<file path="config.mk">
export PLATFORM = asap7
export DESIGN_NAME = branch_predict_ctrl
export DESIGN_NICKNAME = d
export VERILOG_FILES = /design/src/rtl/branch_predict_ctrl.sv
export SDC_FILE = /design/constraint.sdc
export NUM_CORES = 1
export LEC_CHECK = 0
export ABC_AREA = 1
export BUFFER_PORTS_ARGS = -buffer_cell BUFx4_ASAP7_75t_R
export CORE_MARGIN = 0.75
export CORE_UTILIZATION = 50
export CORNER = BC
export DETAILED_ROUTE_END_ITERATION = 8
export GPL_TIMING_DRIVEN = 0
export HOLD_SLACK_MARGIN = 5.0
export PLACE_DENSITY = 0.81
export SYNTH_ARGS = -nofsm -noshare
export SYNTH_HDL_FRONTEND = slang
export SYNTH_SLANG_ARGS = --single-unit
</file>
<file path="constraint.sdc">
# times in ps, capacitances in fF
create_clock -name clock -period 500 [get_ports clock]
set_input_delay 75 -clock clock [delete_from_list [all_inputs] [get_ports clock]]
set_output_delay 75 -clock clock [all_outputs]
set_load 0.5 [all_outputs]
</file>
<file path="src/rtl/branch_predict_ctrl.sv">
// branch_predict_ctrl: ID-stage branch sequencer with a 2-bit counter predictor, load-use stall and stats.
module branch_predict_ctrl #(
  parameter int         IDX_W    = 6,
  parameter logic [1:0] CNT_INIT = 2'b01,
  parameter int         PERF_W   = 16
) (
  input  logic              clock,
  input  logic              reset_n,
  input  logic [31:0]       IF_pc,
  input  logic              IF_isBranch,
  output logic              pred_taken,
  input  logic              ID_valid,
  input  logic              ID_isBranch,
  input  logic              ID_isJump,
  input  logic [31:0]       ID_pc,
  input  logic              ID_pred,
  input  logic              ID_taken,
  input  logic              ID_ldHazard,
  output logic              stall,
  output logic              flush,
  output logic [1:0]        redirect_sel,
  input  logic              perf_clr,
  output logic [PERF_W-1:0] br_cnt,
  output logic [PERF_W-1:0] misp_cnt
);
  localparam int N = 1 << IDX_W;
  typedef enum logic {RUN, HOLD} state_t;
  state_t            state_q, state_d;
  logic [1:0]        cnt_q [N];
  logic [1:0]        cnt_d [N];
  logic [PERF_W-1:0] br_cnt_q, br_cnt_d, misp_cnt_q, misp_cnt_d;
  logic [IDX_W-1:0]  if_idx, id_idx;
  logic [1:0]        cur, upd;
  logic              br_v, res, miss, jmp;
  logic              unused_pc;
  assign unused_pc = ^{IF_pc[31:IDX_W+2], IF_pc[1:0], ID_pc[31:IDX_W+2], ID_pc[1:0]};
  assign if_idx = IF_pc[IDX_W+1:2];
  assign id_idx = ID_pc[IDX_W+1:2];
  assign cur    = cnt_q[id_idx];
  assign upd    = ID_taken ? (cur == 2'b11 ? 2'b11 : cur + 2'b01) : (cur == 2'b00 ? 2'b00 : cur - 2'b01);
  // Outputs are gated by reset_n so a reset mid-HOLD drops stall without waiting for a clock.
  always_comb begin
    state_d = state_q;
    stall   = 1'b0;
    res     = 1'b0;
    br_v    = reset_n & ID_valid & ID_isBranch;
    if (state_q == RUN) begin
      stall   = br_v & ID_ldHazard;
      res     = br_v & ~ID_ldHazard;
      state_d = (br_v & ID_ldHazard) ? HOLD : RUN;
    end else begin
      stall   = br_v & ID_ldHazard;
      res     = br_v & ~ID_ldHazard;
      state_d = (br_v & ID_ldHazard) ? HOLD : RUN;
    end
  end
  assign miss         = res & (ID_pred != ID_taken);
  assign jmp          = reset_n & ID_valid & ID_isJump & ~stall;
  assign flush        = miss | jmp;
  assign redirect_sel = miss ? (ID_taken ? 2'b01 : 2'b10) : {1'b0, jmp};
  assign pred_taken   = IF_isBranch & ((res && if_idx == id_idx) ? upd[1] : cnt_q[if_idx][1]);
  always_comb begin
    cnt_d = cnt_q;
    if (res) cnt_d[id_idx] = upd;
  end
  assign br_cnt_d   = perf_clr ? '0 : (res && ~&br_cnt_q) ? br_cnt_q + PERF_W'(1) : br_cnt_q;
  assign misp_cnt_d = perf_clr ? '0 : (miss && ~&misp_cnt_q) ? misp_cnt_q + PERF_W'(1) : misp_cnt_q;
  always_ff @(posedge clock or negedge reset_n) begin
    if (!reset_n) begin
      state_q    <= RUN;
      br_cnt_q   <= '0;
      misp_cnt_q <= '0;
      for (int i = 0; i < N; i++) cnt_q[i] <= CNT_INIT;
    end else begin
      state_q    <= state_d;
      br_cnt_q   <= br_cnt_d;
      misp_cnt_q <= misp_cnt_d;
      cnt_q      <= cnt_d;
    end
  end
  assign br_cnt   = br_cnt_q;
  assign misp_cnt = misp_cnt_q;
endmodule
</file>
==> impl_metrics.ini, run 1 <==
[run_status]
status = finished, final reports clean

[sta]
finalCritPeriodShare_pct = 85.63
fin_setup_tns_ps = 0
hold_viol = 0
grt_setup_unrepaired = no
fmax_ghz = 2.336
period_minus_slack_ps = 428.1
worst-slew-pin-transition_ps = 193.9
clock_skew_ps = 9.507
slew_viol_final = 0
slew_headroom_pct = 39.41
finalSetupViolations = 0
hold_ws_ps = 26.17

[worst_setup_path]
critPathLaunchType = input pin
cp_num_buf_inv = 5
cp.required_ps = 425
cp_top_family = buffers and inverters
reg2reg_to = br_cnt[5]
rr_worst_depth = 10
critPathMaxFanout = 66
crit_chain = BUFx4 -> BUFx16f -> AND2x2 -> AND3x1 -> INVx1 -> NOR2x1 -> AND2x2 -> INVx1 -> OAI21x1 -> OAI21x1 -> AOI21x1 -> BUFx4
end_kind = output pin
crit_slowest_cell = AND2x2
r2r_start = br_cnt[0]
critPathKind = in2out
arrival_ps = 353
cpPeakStageDelay_ps = 38
regToRegSetupSlack_ps = 237

[global_route]
grt_pass1_wl_um = 5824
track_usage_pct = 12.31
grt_start_max_net_pins = 67
overflow = 0
grt_pass1_vias = 10630

[floorplan]
die_h_um = 19.63
io_pins = 111
start_util_pct = 51.00
fp.dieW_um = 19.63
coreArea_sq_um = 322.4
die-area_sq_um = 385.5
placementRows = 66

[final_layout]
n_antenna_cell = 0
layout_common_cells = INVx1 (184), NAND2x1 (177), NOR2x1 (176), AOI21x1 (174)
final_common_cell = INVx1
final_nets = 1583
drive_gt1_share_pct = 15.70
areaGrowthSynthToFinish_pct = 13.93

[cts]
cts_setup_buffers = 0
clkLatencyLatePin_ps = 69
cts_htree_levels = 4
clockRootBuffer = BUFx4
cts_made_buffers = 17
cts_hold_buf = 0
clk_transition_reported_paths_ps = 15
cts_tree = done
cts_resized = 0
max-clock-path-buffers = 2
clock-sinks = 160

[placed_design]
place.gp.congestion = 0.6209
port_buffers = 51
dp_hpwl_um = 2732

[logic_synthesis]
synth_top_cell_by_area = DFFASRHQNx1
synth_area_leaders = DFFASRHQNx1 (37%), AOI21x1 (12%), NAND2x1 (9.4%), NOR2x1 (9.4%), AND3x1 (4.9%)
ys_ff_latch = 160
synth_cells = 1278
async_reset_ff_share_pct = 100.0
yosysWarnings = 1
ys_types = 32
synthFlopType = DFFASRHQNx1
synth_area_sq_um = 164.4
seq_area_frac_synth_pct = 36.89
syn_avg_cell_area_sq_um = 0.1287
synth_top_area_share_pct = 36.89

[power]
p_per_area_mw_per_mm2 = 5449
peakVddDrop_mv = 2.434
power_leakage_nw = 96.41
total_power_mw = 1.021

[routing]
viasPerCell = 7.206
wl_um = 3832
routed-wl-m4_um = 552
wl_per_cell_um = 2.317
m2_length_um = 1291
postRouteAntennaNets = 0
drt_first_iter_violations = 265
vias = 11920
dr_wl_m3_um = 1871
dr.pass1.iters = 4
drc_errors = 0

[worst_hold_path]
hp-class = in2async

[run]
cap_viol_max_count = 0
-- synth_stat cells (all sizes together), types with 26 or more instances --
cell type,count
DFFASRHQN,160
BUF,69
AOI21,174
AO21,55
AND3,92
NOR2,181
AND2,26
OA21,32
INV,187
OAI21,54
NAND2,187
NAND3,31
-- stage by stage --
step / worst slack [ps] / std cells / util, % / area (sq um)
global placement: 20.17 / 1620 / 55.97 / 180.4
floorplan: 155.6 / 1437 / - / 171.4
global route: 65.00 / 1654 / 58.11 / 187.3
finish: 71.85 / 1654 / 58.11 / 187.3
detailed placement: 94.18 / 1622 / 56.17 / 181.1
CTS: 93.39 / 1654 / 58.11 / 187.3
-- flip-flops by register name, indices dropped and copies added, names as in the netlist --
register,flops
cnt_q,128
br_cnt,16
misp_cnt,16
-- area by class of cell --
class	instances	area (sq um)
fillers	1657	135.0
multi-input cells	861	87.31
flip-flops and latches	160	60.65
inverters	187	8.252
plain buffers	69	8.165
tie cells	160	6.998
repair buffers	53	5.847
well taps	132	3.849
clock buffers	19	3.835
clock inverters	13	2.420
-- metal layers --
| layer | global-route usage [%] | vias up |
|---|---|---|
| M4 | 3.701 | 96 |
| M5 | 2.992 | 2 |
| M7 | 0 | - |
| M1 | - | 4370 |
| M3 | 24.74 | 900 |
| M6 | 0 | 0 |
| M2 | 28.78 | 6550 |
-- where the power goes --
part	internal (mW)	total (mW)	leakage, nW	switching (mW)
sequential	0.306	0.320	16.2	0.0134
combinational	0.0828	0.241	75.5	0.158
clock	0.238	0.460	4.76	0.222
total	0.627	1.02	96.4	0.394
-- worst max-delay path by stage --
stage                             to  startpoint  depth (start not counted)
after floorplan           pred_taken    ID_pc[2]                         15
after global placement    pred_taken     reset_n                         11
after detailed placement  pred_taken    ID_pc[3]                         14
after CTS                 pred_taken    ID_pc[3]                         14
after global routing      pred_taken     reset_n                         12
final                     pred_taken     reset_n                         12
-- kinds of logic after synthesis --
family                 Yosys count  synth area share, %
AND/OR/NAND/NOR                527                30.12
AO/OA/AOI/OAI                  326                22.20
buffers and inverters          256                9.985
flip-flops                     160                36.89
XOR/XNOR                         8               0.7803
other                            1              0.02660
No activity file was read; power rests on OpenSTA's default activity.
==> run 2, diff against run 1 <==
--- a/config.mk
+++ b/config.mk
@@ -10,6 +10,7 @@
 export CORE_MARGIN = 0.75
 export CORE_UTILIZATION = 50
 export CORNER = BC
+export CTS_BUF_LIST = BUFx8_ASAP7_75t_R
 export DETAILED_ROUTE_END_ITERATION = 8
 export GPL_TIMING_DRIVEN = 0
 export HOLD_SLACK_MARGIN = 5.0
==> run 2 against run 1 <==
Effect of this change: die area did not move; global-route usage about the same; total power fell by 6.8%; maximum frequency decreased by 0.31%; sequential power hardly changed; first-iteration DRC count rose by 5.3%; clock power down 15%; setup slack lost 1.3 ps; final cell count is the same; critical path type unchanged.
==> impl_metrics.ini, run 2 (synthesis gave the netlist of run 1 again) <==
[worst_setup_path]
end_kind = output pin
arrival_ps = 354
cpPeakStageDelay_ps = 39
critPathLaunchType = input pin
cp.required_ps = 425
regToRegSetupSlack_ps = 237
crit_slowest_cell = BUFx4
critPathMaxFanout = 66
critPathKind = in2out
crit_chain = BUFx4 -> BUFx16f -> AND2x2 -> AND3x1 -> INVx1 -> NOR2x1 -> AND2x2 -> INVx1 -> OAI21x1 -> OAI21x1 -> AOI21x1 -> BUFx4

[final_layout]
fillCellCount = 1665
largest-register = cnt_q
final_nets = 1583
drive_gt1_share_pct = 15.70
final_common_cell = INVx1
largest_reg_flops = 128
final_util_pct = 57.88
areaGrowthSynthToFinish_pct = 13.48
final_cells = 1654
layout_common_cells = INVx1 (184), NAND2x1 (177), NOR2x1 (176), AOI21x1 (174)
n_antenna_cell = 0

[sta]
grt_setup_unrepaired = no
worst-slew-pin-transition_ps = 178.0
hold_viol = 0
period_minus_slack_ps = 429.5
clock_skew_ps = 5.638
finalSetupViolations = 0
finalCritPeriodShare_pct = 85.90
slew_headroom_pct = 44.39
fin_setup_tns_ps = 0
slew_viol_final = 0
fmax_ghz = 2.328

[cts]
cts_setup_buffers = 0
clockRootBuffer = BUFx8
clk_transition_reported_paths_ps = 17
cts_made_buffers = 17
max-clock-path-buffers = 2
clkLatencyLatePin_ps = 53
cts_hold_buf = 0
cts_resized = 0
clock-sinks = 160
cts_htree_levels = 4
cts_tree = done

[routing]
drt_first_iter_violations = 279
dr_wl_m3_um = 1871
drc_errors = 0
postRouteAntennaNets = 0
wl_per_cell_um = 2.317
m2_length_um = 1281
routed-wl-m4_um = 564
vias = 11930
wl_um = 3832
dr.pass1.iters = 6
viasPerCell = 7.215

[power]
peakVddDrop_mv = 2.456
power_leakage_nw = 95.40
total_power_uw = 950.9
p_per_area_mw_per_mm2 = 5096

[floorplan]
coreArea_sq_um = 322.4
fp.dieW_um = 19.63
io_pins = 111
die-area_sq_um = 385.5
start_util_pct = 51.00
placementRows = 66
die_h_um = 19.63

[worst_hold_path]
hp-class = in2async

[placed_design]
dp_hpwl_um = 2732
port_buffers = 51
place.gp.congestion = 0.6209
dp_cells = 1622

[global_route]
grt_pass1_vias = 10660
grt_pass1_wl_um = 5833
overflow = 0
track_usage_pct = 12.33
grt_start_max_net_pins = 67

[run_status]
status = finished, final reports clean

[run]
cap_viol_max_count = 0
==> run 2: worst max-delay path: cells and delay by family <==
kind	cells	cell delay (ps)
AOI/OAI and AO/OA	3	28
and+or+nand+nor	4	89
buffers and inverters	5	119
==> run 2: area by class of cell <==
type / instances / area (sq um) / area share [%]
inverter: 187 / 8.252 / 4.423
timing repair buffer: 53 / 5.847 / 3.134
clock inverter: 15 / 2.537 / 1.360
tie: 160 / 6.998 / 3.751
multi-input combinational: 861 / 87.31 / 46.79
sequential: 160 / 60.65 / 32.51
tap: 132 / 3.849 / 2.063
buffer: 69 / 8.165 / 4.376
clock buffer: 17 / 2.974 / 1.594
==> run 2: layer usage <==
metal | GRT usage (%) | up-vias | part of all wire [%]
M4 | 3.651 | 92 | 15
M7 | 0 | - | 0.052
M1 | - | 4370 | -
M3 | 24.85 | 946 | 49
M5 | 2.961 | 6 | 2.8
M6 | 0 | 2 | 0.16
M2 | 28.81 | 6518 | 33
==> run 2: power breakdown <==
part / total [mW] / switching (mW) / internal, mW / leakage (nW)
registers: 0.319 / 0.0134 / 0.306 / 16.2
logic: 0.241 / 0.158 / 0.0828 / 75.5
clock network: 0.391 / 0.214 / 0.176 / 3.75
total: 0.951 / 0.386 / 0.565 / 95.4
==> run 2: per-stage QoR <==
step	cell area, sq um	hold WS, ps	worst slack, ps
final	186.6	39.16	70.51
after global routing	186.6	39.43	65.05
after CTS	186.6	40.20	93.40
after detailed placement	181.1	43.97	94.18
after global placement	180.4	43.03	20.17
after floorplan	171.4	40.45	155.6
==> run 2: final timing paths <==
check | from | endpoint | cells after the start
worst min-delay path | reset_n | cnt_q[99] | 1
worst min register to register | br_cnt[6] | br_cnt[6] | 1
worst max register to register | br_cnt[1] | br_cnt[5] | 10
min in group clock | br_cnt[6] | br_cnt[6] | 1
worst max-delay path | reset_n | pred_taken | 12
max in group asynchronous | reset_n | cnt_q[58] | 2
==> run 3, diff against run 2 <==
--- a/config.mk
+++ b/config.mk
@@ -5,7 +5,6 @@
 export SDC_FILE = /design/constraint.sdc
 export NUM_CORES = 1
 export LEC_CHECK = 0
-export ABC_AREA = 1
 export BUFFER_PORTS_ARGS = -buffer_cell BUFx4_ASAP7_75t_R
 export CORE_MARGIN = 0.75
 export CORE_UTILIZATION = 50
@@ -14,6 +13,7 @@
 export DETAILED_ROUTE_END_ITERATION = 8
 export GPL_TIMING_DRIVEN = 0
 export HOLD_SLACK_MARGIN = 5.0
+export MAX_ROUTING_LAYER = M5
 export PLACE_DENSITY = 0.81
 export SYNTH_ARGS = -nofsm -noshare
 export SYNTH_HDL_FRONTEND = slang
==> run 3 against run 2 <==
Effect of this change: first-iteration DRC count rose by 20%; area after synthesis is 13% lower; clock power about the same; global-route usage is 4.2 points higher; final cell count fell by 16%; via count is 9.4% lower; core utilization up 0.65 points; wire length decreased by 7.9%; cell area decreased by 12%; critical path type unchanged; largest cell class unchanged; largest power group is now registers.
==> impl_metrics.ini, run 3 <==
[worst_setup_path]
crit_chain = BUFx4 -> NOR2x1 -> NAND2x2 -> BUFx3 -> OAI22x1 -> OR4x1 -> AO22x1 -> OR4x1 -> MAJx2 -> BUFx12f -> OA211x2 -> BUFx4
critPathLaunchType = input pin
cp_top_family = simple AND/OR/NAND/NOR gates
critPathKind = in2out
cp.required_ps = 425
cpPeakStageDelay_ps = 31
regToRegSetupSlack_ps = 223
crit_slowest_cell = OR4x1
critPathMaxFanout = 10
arrival_ps = 367
cp_num_buf_inv = 4
end_kind = output pin

[power]
p_per_area_mw_per_mm2 = 6138
peakVddDrop_mv = 2.319
total_power_mw = 1.013
power_leakage_nw = 97.54

[sta]
slew_viol_final = 0
worst-slew-pin-transition_ps = 122.6
fin_setup_tns_ps = 0
finalSetupViolations = 0
fmax_ghz = 2.262
slew_headroom_pct = 61.69
hold_ws_ps = 38.34
clock_skew_ps = 5.464
finalCritPeriodShare_pct = 88.41
period_minus_slack_ps = 442.0
grt_setup_unrepaired = no
hold_viol = 0

[floorplan]
start_util_pct = 50.60
die_h_um = 18.40
coreArea_sq_um = 282.0
io_pins = 111
die-area_sq_um = 338.4
placementRows = 62
fp.dieW_um = 18.40

[cts]
clk_transition_reported_paths_ps = 17
cts_made_buffers = 17
clkLatencyLatePin_ps = 52
cts_resized = 0
clock-sinks = 160
cts_htree_levels = 4
clockRootBuffer = BUFx8
cts_setup_buffers = 0
max-clock-path-buffers = 2
cts_tree = done
cts_hold_buf = 0

[routing]
dr.pass1.iters = 4
wl_um = 3529
viasPerCell = 7.769
drc_errors = 0
vias = 10820
postRouteAntennaNets = 0
wl_per_cell_um = 2.535
drt_first_iter_violations = 334

[placed_design]
dp_hpwl_um = 2474
place.gp.congestion = 0.7102
port_buffers = 53

[logic_synthesis]
synth_area_leaders = DFFASRHQNx1 (42%), NAND2x1 (11%), OA21x2 (9.7%), OAI22x1 (3.1%), OA211x2 (3.0%)
synth_cells = 1022
seq_area_frac_synth_pct = 42.50
synthFlopType = DFFASRHQNx1
async_reset_ff_share_pct = 100.0
synth_top_cell_by_area = DFFASRHQNx1
synth_area_sq_um = 142.7
ys_ff_latch = 160
yosysMostFrequentCell = NAND2x1
yosysWarnings = 1
synth_common_cells = NAND2x1 (186), DFFASRHQNx1 (160), OA21x2 (136)
synth_top_area_share_pct = 42.50
ys_types = 40
syn_avg_cell_area_sq_um = 0.1397

[final_layout]
n_antenna_cell = 0
drive_gt1_share_pct = 32.81
largest_reg_flops = 128
layout_common_cells = NAND2x1 (186), DFFASRHQNx1 (160), TIEHIx1 (160), OA21x2 (136), INVx1 (96)
largest-register = cnt_q
fillCellCount = 1435
final_common_cell = NAND2x1
final_nets = 1329
areaGrowthSynthToFinish_pct = 15.66

[global_route]
overflow = 0
grt_pass1_wl_um = 5290
grt_start_max_net_pins = 163
grt_pass1_vias = 9495
track_usage_pct = 16.49

[run_status]
status = finished, final reports clean

[worst_hold_path]
hp-class = in2reg

[run]
cap_viol_max_count = 0
==> run 3: changes by cell type after synthesis, moves of 29 or more <==
cell | before | now
AOI21x1 | 174 | 4
NOR2x1 | 176 | 17
OA21x2 | 32 | 136
INVx1 | 184 | 95
AND3x1 | 92 | 37
OR3x1 | 0 | 47
OAI21x1 | 54 | 10
OR2x2 | 0 | 40
OA211x2 | 0 | 37
NAND3x1 | 31 | 0
OAI22x1 | 1 | 30
==> run 3: through the flow <==
| step | area [sq um] | utilization [%] | setup slack (ps) | cells |
|---|---|---|---|---|
| 6_report | 165.1 | 58.53 | 57.97 | 1392 |
| 5_1_grt | 165.1 | 58.53 | 52.49 | 1392 |
| 4_1_cts | 164.4 | 58.30 | 46.24 | 1390 |
| 3_5_place_dp | 158.7 | 56.27 | 41.46 | 1358 |
| 3_3_place_gp | 158.7 | 56.27 | 43.45 | 1358 |
| 2_1_floorplan | 149.7 | - | 129.3 | 1181 |
==> run 3: cells by family after synthesis <==
family | Yosys count | share of synthesized area, %
adders and majority gates | 2 | 0.1839
AOI/OAI and AO/OA | 290 | 22.74
other | 1 | 0.03065
DFF | 160 | 42.50
and+or+nand+nor | 396 | 24.99
xor gates and xnor gates | 16 | 1.798
buffers and inverters | 157 | 7.764
==> run 3: worst paths after layout <==
path / endpoint / startpoint / cells after the start
setup / recovery: pred_taken / ID_pc[3] / 12
setup reg to reg: br_cnt[10] / br_cnt[0] / 8
hold reg to reg: br_cnt[15] / br_cnt[15] / 1
hold / removal: br_cnt[15] / perf_clr / 2
max in group asynchronous: cnt_q[0] / reset_n / 2
min in group asynchronous: cnt_q[123] / reset_n / 1
==> run 3: area by class of cell <==
type / instances / area (sq um) / share of cell area [%]
multi-input combinational: 704 / 70.95 / 42.98
sequential: 160 / 60.65 / 36.74
tie: 160 / 6.998 / 4.240
buffer: 61 / 6.867 / 4.160
timing repair buffer: 55 / 6.051 / 3.665
inverter: 96 / 4.214 / 2.553
tap: 124 / 3.616 / 2.190
clock buffer: 17 / 2.974 / 1.802
clock inverter: 15 / 2.756 / 1.669
==> run 3: routing by layer <==
layer | up-vias | global-route usage [%] | wire [um]
M6 | 0 | - | 0
M2 | 5968 | 29.89 | 1209
M5 | 0 | 3.134 | 108
M4 | 109 | 3.516 | 486
M7 | - | - | 0
M1 | 3800 | - | -
M3 | 938 | 25.46 | 1725
==> run 3: where the power goes <==
group          internal, mW  total (mW)  switching [mW]
combinational        0.0976       0.222           0.124
clock                 0.177       0.389           0.212
sequential            0.388       0.403          0.0150
total                 0.662        1.01           0.351
